### src/rtl/wptr_full.sv
// Write-side pointer and status logic for the async FIFO.
// Keeps the binary and Gray write pointers and compares them against the
// read pointer that has been synchronized into the write domain.
// Produces the RAM write address, full / almost-full, fill level and a
// sticky overflow flag.
// Every output comes from a register or from wbin_q, so wq2_rptr_i has no
// combinational path to any output.
module wptr_full #(
   parameter int ADDRSIZE  = 3,
   parameter int AF_THRESH = 6
) (
   input  logic                wclk_i,
   input  logic                wrst_i,
   input  logic                winc_i,
   input  logic [ADDRSIZE:0]   wq2_rptr_i,
   input  logic                wclr_ovf_i,
   output logic [ADDRSIZE-1:0] waddr_o,
   output logic [ADDRSIZE:0]   wptr_o,
   output logic                wfull_o,
   output logic                walmost_full_o,
   output logic [ADDRSIZE:0]   wlevel_o,
   output logic                woverflow_o
);

   localparam int A = ADDRSIZE;
   localparam logic [A:0] AF_TH = (A+1)'(AF_THRESH);

   logic [A:0] wbin_q, wbin_d;
   logic [A:0] wgray_q, wgray_d;
   logic       wfull_q, wfull_d;
   logic       walmost_full_q, walmost_full_d;
   logic [A:0] wlevel_q, wlevel_d;
   logic       woverflow_q, woverflow_d;

   logic       wr_accept;
   logic [A:0] rbin;
   logic [A:0] full_gray;

   // Gray-to-binary of the synchronized read pointer.
   // Each binary bit is the XOR of all Gray bits at or above it.
   always_comb begin
      rbin = '0;
      for (int i = 0; i <= A; i++) begin
         rbin[i] = ^(wq2_rptr_i >> i);
      end
   end

   // Next-state logic for the pointers, the status flags and the level.
   // The full pattern is the read pointer with its top two Gray bits inverted.
   // That is the Gray code of a pointer exactly one lap (2**A) ahead.
   always_comb begin
      wr_accept      = winc_i & ~wfull_q;
      wbin_d         = wbin_q + {{A{1'b0}}, wr_accept};
      wgray_d        = (wbin_d >> 1) ^ wbin_d;
      full_gray      = {~wq2_rptr_i[A:A-1], wq2_rptr_i[A-2:0]};
      wfull_d        = (wgray_d == full_gray);
      wlevel_d       = wbin_d - rbin;
      walmost_full_d = (wlevel_d >= AF_TH);
      // An overflow attempt in the same cycle as a clear keeps the flag set.
      woverflow_d    = (winc_i & wfull_q) | (woverflow_q & ~wclr_ovf_i);
   end

   // State registers; a synchronous reset takes priority over every other input.
   always_ff @(posedge wclk_i) begin
      if (wrst_i) begin
         wbin_q         <= '0;
         wgray_q        <= '0;
         wfull_q        <= 1'b0;
         walmost_full_q <= 1'b0;
         wlevel_q       <= '0;
         woverflow_q    <= 1'b0;
      end else begin
         wbin_q         <= wbin_d;
         wgray_q        <= wgray_d;
         wfull_q        <= wfull_d;
         walmost_full_q <= walmost_full_d;
         wlevel_q       <= wlevel_d;
         woverflow_q    <= woverflow_d;
      end
   end

   assign waddr_o        = wbin_q[A-1:0];
   assign wptr_o         = wgray_q;
   assign wfull_o        = wfull_q;
   assign walmost_full_o = walmost_full_q;
   assign wlevel_o       = wlevel_q;
   assign woverflow_o    = woverflow_q;

endmodule

### config.mk
export PLATFORM = asap7
export DESIGN_NAME = wptr_full
export DESIGN_NICKNAME = d
export VERILOG_FILES = /design/src/rtl/wptr_full.sv
export SDC_FILE = /design/constraint.sdc
export NUM_CORES = 1
export LEC_CHECK = 0
export ABC_AREA = 1
export BUFFER_PORTS_ARGS = -buffer_cell BUFx2_ASAP7_75t_R
export CORE_MARGIN = 2.5
export CORE_UTILIZATION = 45
export CORNER = BC
export CTS_CLUSTER_DIAMETER = 25
export CTS_CLUSTER_SIZE = 14
export DETAILED_ROUTE_END_ITERATION = 12
export GPL_TIMING_DRIVEN = 1
export PLACE_DENSITY = 0.73
export RECOVER_POWER = 25
export SLEW_MARGIN = 20
export SYNTH_ARGS = -nofsm -noshare
export SYNTH_HDL_FRONTEND = slang
export SYNTH_SLANG_ARGS = --single-unit
### constraint.sdc
# times in ps, capacitances in fF
create_clock -name wclk_i -period 200 [get_ports wclk_i]
set_input_delay 10 -clock wclk_i [delete_from_list [all_inputs] [get_ports wclk_i]]
set_output_delay 10 -clock wclk_i [all_outputs]
set_load 1 [all_outputs]
==> results of run 1 <==
-- power breakdown --
group | internal, uW | switching, uW | leakage [uW]
clock network | 32.3 | 35.0 | 0.000217
logic | 51.0 | 50.5 | 0.00768
registers | 123 | 5.92 | 0.00230
total | 206 | 91.4 | 0.0102
-- kinds of logic after synthesis --
logic type	synth area share [%]
flip-flops	35.6
buffers and inverters	8.64
XOR/XNOR	10.2
adder cells (fa/ha/maj)	3.56
AO/OA/AOI/OAI	10.2
AND/OR/NAND/NOR	31.9
-- worst min path at each step --
stage / start / endpoint / slack, ps / cells past startpoint
after CTS: wrst_i / wbin_q[1]$_SDFF_PP0_ / 3 / 3
after global placement: wrst_i / wbin_q[1]$_SDFF_PP0_ / 28 / 2
after floorplan: wrst_i / wbin_q[1]$_SDFF_PP0_ / 6 / 1
after detailed placement: wrst_i / wbin_q[1]$_SDFF_PP0_ / 28 / 2
after global routing: wrst_i / wptr_o[2]$_SDFF_PP0_ / 4 / 3
final: wrst_i / wptr_o[2]$_SDFF_PP0_ / 4 / 3
-- worst reg2reg max path: stages (launching register included) --
cell and delay [ps]:
DFFHQNx1 46, NAND2x2 19, NOR2x2 15, NAND2x2 15, NAND2x2 10, FAx1 23, FAx1 40, NOR2x1 15
NAND2x1 10, OAI21x1 7
-- per-layer routing --
layer / up-vias / wire, um
M4: 11 / 31
M1: 332 / -
M7: - / 0
M5: 0 / 9
M6: 0 / 0
M2: 368 / 70
M3: 45 / 105
-- registers in the layout, summed over array words and instances (netlist names) --
name            cells
walmost_full_o      1
wbin_q              4
wfull_o             1
wlevel_o            4
woverflow_o         1
wptr_o              3
-- area by class of cell --
cell class                 count  area share, %
multi-input combinational     54           42.2
sequential                    14           25.9
timing repair buffer          35           17.3
inverter                      22           6.26
tap                           34           6.26
clock buffer                   4           2.12
-- placed cells by master, fill, tap and decap left out --
master / instances
AND2x4: 1
XOR2x1: 3
DFFHQNx2: 1
AO22x1: 1
AOI21x1: 3
OA21x2: 1
BUFx3: 13
AND3x1: 3
NAND2x2: 4
OR2x2: 1
NOR3x2: 1
INVx2: 2
BUFx2: 25
NAND2x1: 4
INVx1: 20
DFFHQNx1: 13
FAx1: 2
NAND3x1: 2
XOR2x2: 4
OAI21x1: 5
AND2x2: 6
NOR2x2: 3
NOR3x1: 1
BUFx4f: 1
NOR2x1: 9
-- what timing repair did --
| item | in CTS | in global routing |
|---|---|---|
| endpoints found under the hold margin | 3 | 0 |
| endpoints found under the setup margin | 1 | 3 |
| hold buffers | 1 | 0 |
| setup buffers | 0 | 1 |
| pin swaps | 0 | 1 |
-- stage by stage --
stage / TNS, ps / total power [uW]
5_1_grt: -23.9 / 308
2_1_floorplan: -10.9 / 204
4_1_cts: -8.93 / 300
6_report: -6.40 / 298
3_3_place_gp: -20.8 / 234
3_5_place_dp: -26.5 / 235
==> flow_metrics.py, run 1 <==
metrics = {
    "logic_synthesis": {
        "syn_area_sq_um": 11.5,
        "syn_inst": 90,
        "ys_top_cells_by_area": "DFFHQNx1, NOR2x1, INVx1",
        "async_reset_ff_share_pct": 0,
        "avgSynthCellArea_sq_um": 0.127,
        "yosys-top-cells-count": "INVx1, DFFHQNx1, NOR2x1",
        "synth_nets": 100,
        "synth_seq_cells": 14,
        "ys.flop_type": "DFFHQNx1",
        "ys_types": 20,
        "yosys.cell_count.top_type": "INVx1",
        "yosys.area.top_type_share_pct": 35.6,
        "synth_area_leader_cell": "DFFHQNx1",
        "ys_seq_area_share_pct": 35.6,
        "yosysWarnings": 1,
    },
    "pwr": {
        "ir_worst_vdd_mv": 6.41,
        "leakage_uw": 0.0102,
        "p_per_area_mw_per_mm2": 18800,
    },
    "layout": {
        "antenna_cells": 0,
        "drive_above_1_share_pct": 48.8,
        "final_nets": 140,
        "multiInputGateArea_sq_um": 6.69,
        "area_growth_syn_to_layout_pct": 38.1,
        "final_cell_area_sq_um": 15.8,
        "regArea_sq_um": 4.10,
        "stdcell_count": 163,
        "num-fill-cells": 131,
        "final_util_pct": 69.5,
    },
    "placement": {
        "place_inst": 157,
        "post-dp-hpwl_um": 197,
        "portBuffers": 21,
        "place_area_sq_um": 15.4,
        "place_congestion": 0.461,
        "dp_slack_ps": -22.4,
    },
    "flow_run": {
        "drv_cap": 0,
    },
    "routing": {
        "remaining_drc_errors": 0,
        "drt_iter0_markers": 6,
        "vias": 756,
        "ant_nets": 0,
        "wl_per_cell_um": 1.33,
        "routed_wl_um": 216,
        "via_per_inst": 4.64,
        "first_pass_iters": 2,
    },
    "setup_path": {
        "cp_slowest_stage_delay_ps": 46,
        "end_kind": "flip-flop",
        "endpoint": "walmost_full_o$_SDFF_PP0_",
        "critPathMaxFanout": 4,
        "path_buf_inv": 0,
        "cp_top_family": "simple AND/OR/NAND/NOR gates",
        "critPathMostFrequentCell": "NAND2x2",
        "cp_num_cells": 9,
        "path_cells": "NAND2x2 > NOR2x2 > NAND2x2 > NAND2x2 > FAx1 > FAx1 > NOR2x1 > NAND2x1 > OAI21x1",
        "startpoint": "wfull_o$_SDFF_PP0_",
        "slowest_stage": "DFFHQNx1",
        "arrival_ps": 230,
        "r2r-start": "wfull_o$_SDFF_PP0_",
        "critPathLaunchType": "flip-flop",
        "critPathRequiredTime_ps": 223,
        "r2r-end": "walmost_full_o$_SDFF_PP0_",
        "crit_type": "reg -> reg",
        "r2r_cells": 9,
        "reg2reg_slack_ps": -6,
    },
    "run_status": {
        "violations": "setup timing",
        "outcome": "finished with violations",
    },
    "cts": {
        "clk_pin_slew_ps": 19,
        "cts_buffers": 3,
        "htreeDepth": 1,
        "cts_sinks": 14,
        "cts_root_buffer": "BUFx2",
        "clock_path_buffers": 2,
        "cts_resized": 0,
        "cts_tree": "done",
        "worstSkewPairLatency_ps": 31,
    },
    "floorplanning": {
        "core_sq_um": 22.8,
        "num_rows": 17,
        "ios": 22,
        "dieHeight_um": 10.0,
        "fp.dieW_um": 10.0,
        "die_area_sq_um": 101,
        "start_util_pct": 50.3,
    },
    "sta": {
        "skew_ps": 2.21,
        "fin_crit_sh_pct": 103,
        "max_freq_ghz": 4.84,
        "slew_violations": 0,
        "hold_viol": 0,
        "fin_crit_ps": 206,
        "postLayoutSetupSlackWorst_ps": -6.40,
        "max_slew_margin_pct": 84.1,
        "hold_ws_ps": 3.82,
        "grt_setup_unrepaired": "yes",
        "tightest_slew_ps": 51.0,
        "setup_viol": 1,
    },
    "global_routing": {
        "grtUsagem4_pct": 1.65,
        "use_m3_pct": 5.57,
        "overflow": 0,
        "grt_pass1_wl_um": 354,
        "top_usage_layer": "M3",
        "grt_pass1_vias": 797,
        "grt_use_total_pct": 2.78,
        "grt.m2_usage_pct": 5.04,
        "grt_max_degree": 10,
    },
    "hold_path": {
        "hold_class": "in -> reg",
    },
}
No activity file was read; power rests on OpenSTA's default activity.
==> run 2, diff against run 1 <==
Settings changed: REMOVE_ABC_BUFFERS set to 1.
==> run 2 against run 1 <==
Compared with the run above:
- the flow still finishes with violations (setup timing)
- clock skew fell by 0.43 ps
- sequential share of layout area barely moved
- combinational power barely moved
- hold slack improved by 0.17 ps
- critical endpoint unchanged
- die area did not move
- routed wire length fell by 0.93%
- via count rose by 0.79%
- first-iteration DRC count rose by 50%
- setup slack got worse by 1.5 ps
- final cell count rose by 0.61%
- critical path depth did not move
- largest power group unchanged
==> flow_metrics.py, run 2 (synthesized netlist as in run 1, its figures left out) <==
metrics = {
    "cts": {
        "cts_tree": "done",
        "cts_sinks": 14,
        "clk_pin_slew_ps": 18,
        "worstSkewPairLatency_ps": 30,
        "cts_root_buffer": "BUFx2",
        "clock_path_buffers": 2,
        "cts_buffers": 3,
        "htreeDepth": 1,
    },
    "routing": {
        "wl_per_cell_um": 1.30,
        "routed_wl_um": 214,
        "via_per_inst": 4.65,
        "remaining_drc_errors": 0,
        "drt_iter0_markers": 9,
        "ant_nets": 0,
        "first_pass_iters": 2,
        "vias": 762,
    },
    "global_routing": {
        "grt_pass1_wl_um": 363,
        "overflow": 0,
        "grt_pass1_vias": 818,
        "grt_max_degree": 10,
        "grt_use_total_pct": 2.83,
    },
    "sta": {
        "max_freq_ghz": 4.81,
        "fin_crit_ps": 208,
        "slew_violations": 0,
        "tightest_slew_ps": 51.3,
        "setup_viol": 1,
        "postLayoutSetupSlackWorst_ps": -7.89,
        "fin_crit_sh_pct": 104,
        "skew_ps": 1.79,
        "hold_viol": 0,
        "grt_setup_unrepaired": "yes",
        "max_slew_margin_pct": 84.0,
    },
    "placement": {
        "place_inst": 157,
        "post-dp-hpwl_um": 194,
        "dp_slack_ps": -24.7,
        "portBuffers": 21,
        "place_congestion": 0.470,
    },
    "flow_run": {
        "drv_cap": 0,
    },
    "setup_path": {
        "arrival_ps": 231,
        "reg2reg_slack_ps": -8,
        "crit_type": "reg -> reg",
        "critPathLaunchType": "flip-flop",
        "critPathMaxFanout": 3,
        "critPathRequiredTime_ps": 223,
        "end_kind": "flip-flop",
    },
    "floorplanning": {
        "num_rows": 17,
        "die_area_sq_um": 101,
        "start_util_pct": 50.3,
        "dieHeight_um": 10.0,
        "core_sq_um": 22.8,
        "ios": 22,
        "fp.dieW_um": 10.0,
    },
    "layout": {
        "num-fill-cells": 136,
        "drive_above_1_share_pct": 46.9,
        "final_nets": 142,
        "antenna_cells": 0,
        "area_growth_syn_to_layout_pct": 37.5,
        "final_common_cell": "BUFx2",
        "final_cell_mix": "BUFx2, INVx1, BUFx3, DFFHQNx1, NOR2x1",
        "stdcell_count": 164,
    },
    "pwr": {
        "leakage_uw": 0.0100,
        "ir_worst_vdd_mv": 6.62,
        "p_per_area_mw_per_mm2": 18000,
    },
    "hold_path": {
        "hold_class": "in -> reg",
    },
    "run_status": {
        "outcome": "finished with violations",
        "violations": "setup timing",
    },
}
[run 2: metal layers]
layer	up-vias	global-route usage (%)	wire, um
M7	-	0	0
M3	26	5.75	101
M5	0	1.35	9
M2	387	5.31	84
M1	337	-	-
M4	12	1.33	18
M6	0	0	0
[run 2: final cells by class]
class	instances	area (sq um)	share of cell area (%)
Clock buffer	3	0.219	1.39
Timing Repair Buffer	37	2.97	18.9
Tap cell	34	0.991	6.28
Multi-Input combinational cell	54	6.52	41.3
Sequential cell	14	4.08	25.9
Inverter	22	0.991	6.28
[run 2: timing repair]
item	4_1_cts	5_1_grt
setup buffers	2	1
gates resized for setup	2	0
setup endpoints to repair	3	3
hold buffers	1	0
pin swaps	7	1
hold endpoints to repair	3	0
[run 2: through the flow]
stage	power, uW	setup TNS (ps)	hold slack, ps	area (sq um)	util, %
after floorplan	199	-17.7	6.40	11.5	-
after global placement	229	-25.1	26.7	15.1	66.2
after detailed placement	230	-35.5	26.5	15.1	66.2
after CTS	285	-11.3	3.32	15.7	68.8
after global routing	294	-26.7	3.53	15.8	69.2
final	284	-7.89	3.99	15.8	69.2
[run 2: path summary, 6_finish.rpt]
check | end | depth (start not counted) | start
min reg2reg | wbin_q[3]$_SDFF_PP0_ | 2 | wbin_q[2]$_SDFF_PP0_
min | wbin_q[1]$_SDFF_PP0_ | 3 | wrst_i
max reg2reg | walmost_full_o$_SDFF_PP0_ | 9 | wfull_o$_SDFF_PP0_
max | walmost_full_o$_SDFF_PP0_ | 9 | wfull_o$_SDFF_PP0_
[run 2: power by group]
group / total [uW] / switching, uW / leakage (uW) / internal (uW)
logic: 103 / 50.4 / 0.00764 / 52.4
registers: 129 / 5.57 / 0.00226 / 123
clock network: 52.9 / 32.5 / 0.000130 / 20.4
total: 284 / 88.5 / 0.0100 / 196
[run 2: critical path, stage by stage, from the launching register on]
cell	delay, ps
DFFHQNx1	46
NAND2x2	17
BUFx6f	16
OAI21x1	9
NAND2x1	17
FAx1	20
FAx1	44
NOR2x1	14
NAND2x1	10
OAI21x1	7
==> run 3, diff against run 2 <==
Settings changed: PLACE_DENSITY 0.73 to 0.7.
Clock period 200 ps to 240 ps, I/O delays scaled along.
==> run 3 against run 2 <==
Compared with the run above:
- the run now ends clean
- first-iteration DRC count is 67% lower
- count of clock-buffer cells in the layout unchanged
- register-to-register slack better by 28 ps
- hold slack lost 0.94 ps
- critical endpoint unchanged
==> flow_metrics.py, run 3 (synthesized netlist as in run 1, its figures left out) <==
metrics = {
    "pwr": {
        "p_seq_share_pct": 47.4,
        "leakage_uw": 0.00851,
        "ir_worst_vdd_mv": 4.71,
        "pwr-share-comb_pct": 33.1,
        "p_per_area_mw_per_mm2": 15700,
        "power_switching_uw": 70.2,
        "clockPowerShare_pct": 19.5,
        "p_int_uw": 156,
        "sw_frac_of_total_pct": 31.0,
    },
    "floorplanning": {
        "start_util_pct": 50.3,
        "num_rows": 17,
        "core_sq_um": 22.8,
        "die_area_sq_um": 101,
        "fp.dieW_um": 10.0,
        "ios": 22,
        "dieHeight_um": 10.0,
    },
    "sta": {
        "fin_crit_ps": 220,
        "skew_ps": 1.68,
        "grt_setup_unrepaired": "no",
        "hold_viol": 0,
        "max_freq_ghz": 4.55,
        "max_slew_margin_pct": 83.6,
        "setup_viol": 0,
        "fin_crit_sh_pct": 91.5,
        "hold_ws_ps": 3.05,
        "tightest_slew_ps": 52.4,
        "tns_ps": 0,
        "slew_violations": 0,
    },
    "setup_path": {
        "reg2reg_slack_ps": 20,
        "arrival_ps": 250,
        "critPathRequiredTime_ps": 270,
        "critPathLaunchType": "flip-flop",
        "r2r-start": "wfull_o$_SDFF_PP0_",
        "r2r_cells": 9,
        "crit_type": "reg -> reg",
        "r2r-end": "walmost_full_o$_SDFF_PP0_",
        "end_kind": "flip-flop",
        "critPathMaxFanout": 4,
    },
    "global_routing": {
        "overflow": 0,
        "grtUsagem4_pct": 2.10,
        "grt.m2_usage_pct": 4.41,
        "top_usage_layer": "M3",
        "grt_max_degree": 10,
        "use_m3_pct": 4.96,
        "grt_use_total_pct": 2.62,
        "grt_pass1_wl_um": 323,
        "grt_pass1_vias": 722,
    },
    "cts": {
        "cts_setup_buffers": 0,
        "cts_root_buffer": "BUFx2",
        "worstSkewPairLatency_ps": 31,
        "cts_buffers": 3,
        "cts_resized": 0,
        "clk_pin_slew_ps": 17,
        "cts_hold_buf": 1,
        "cts_sinks": 14,
        "clock_path_buffers": 2,
        "htreeDepth": 1,
        "cts_tree": "done",
    },
    "placement": {
        "place_congestion": 0.474,
        "place_inst": 146,
        "post-dp-hpwl_um": 182,
        "portBuffers": 21,
        "place_area_sq_um": 14.1,
    },
    "layout": {
        "stdcell_count": 150,
        "drive_above_1_share_pct": 38.8,
        "area_growth_syn_to_layout_pct": 25.3,
        "antenna_cells": 0,
        "final_util_pct": 63.0,
        "num-fill-cells": 134,
        "final_cell_mix": "BUFx2, INVx1, DFFHQNx1",
        "final_nets": 128,
        "final_common_cell": "BUFx2",
        "final_cell_area_sq_um": 14.4,
    },
    "routing": {
        "via_per_inst": 4.77,
        "routed_wl_um": 200,
        "first_pass_iters": 4,
        "wl_per_cell_um": 1.33,
        "vias": 715,
        "remaining_drc_errors": 0,
        "drt_iter0_markers": 3,
        "ant_nets": 0,
    },
    "run_status": {
        "outcome": "completed",
    },
    "hold_path": {
        "worstHoldEndpoint": "wfull_o$_SDFF_PP0_",
        "worstHoldStart": "wq2_rptr_i[2]",
        "whs_path_depth": 3,
        "hold_class": "in -> reg",
    },
    "flow_run": {
        "drv_cap": 0,
    },
}
run 3: cell count changes in the layout (fill, tap and decap cells not counted), sizes merged:
cell,before,now
BUF,40,26
run 3: layout make-up:
cell class | count | area [sq um] | share of cell area, %
Clock buffer | 3 | 0.219 | 1.52
Inverter | 22 | 0.991 | 6.90
Multi-Input combinational cell | 54 | 6.40 | 44.5
Sequential cell | 14 | 4.08 | 28.4
Tap cell | 34 | 0.991 | 6.90
Timing Repair Buffer | 23 | 1.69 | 11.8
run 3: worst max path at each step:
stage                                    start                   endpoint  slack, ps
final                       wfull_o$_SDFF_PP0_  walmost_full_o$_SDFF_PP0_         20
after global routing        wfull_o$_SDFF_PP0_  walmost_full_o$_SDFF_PP0_         10
after CTS                   wfull_o$_SDFF_PP0_  walmost_full_o$_SDFF_PP0_         19
after detailed placement         wq2_rptr_i[3]  walmost_full_o$_SDFF_PP0_         10
after global placement           wq2_rptr_i[3]  walmost_full_o$_SDFF_PP0_         14
after floorplan           wbin_q[0]$_SDFF_PP0_  walmost_full_o$_SDFF_PP0_         22
run 3: critical path, stage by stage (launching register included):
cell and delay [ps]:
DFFHQNx1 46, NAND2x2 15, AND2x2 22, NOR2x1 13
NOR2x1 16, FAx1 23, FAx1 43, NOR2x1 17
NAND2x1 12, OAI21x1 10
run 3: metal layers:
metal	wire length, um	part of all wire [%]	vias up
M7	0	0	-
M3	91	46	46
M4	27	14	14
M1	-	-	307
M2	69	35	348
M6	0	0	0
M5	11	5.5	0
run 3: power groups by stage:
stage	sequential [uW]	combinational, uW	clock [uW]
finish	107	74.9	44.0
global route	107	79.2	48.7
CTS	107	76.5	45.0
detailed placement	110	76.1	0
global placement	110	75.4	0
floorplan	111	55.4	0
run 3: stage by stage:
step                power (uW)  setup slack [ps]
global route               235              10.1
floorplan                  166              22.3
global placement           186              14.4
finish                     226              20.4
CTS                        229              18.7
detailed placement         186              10.2
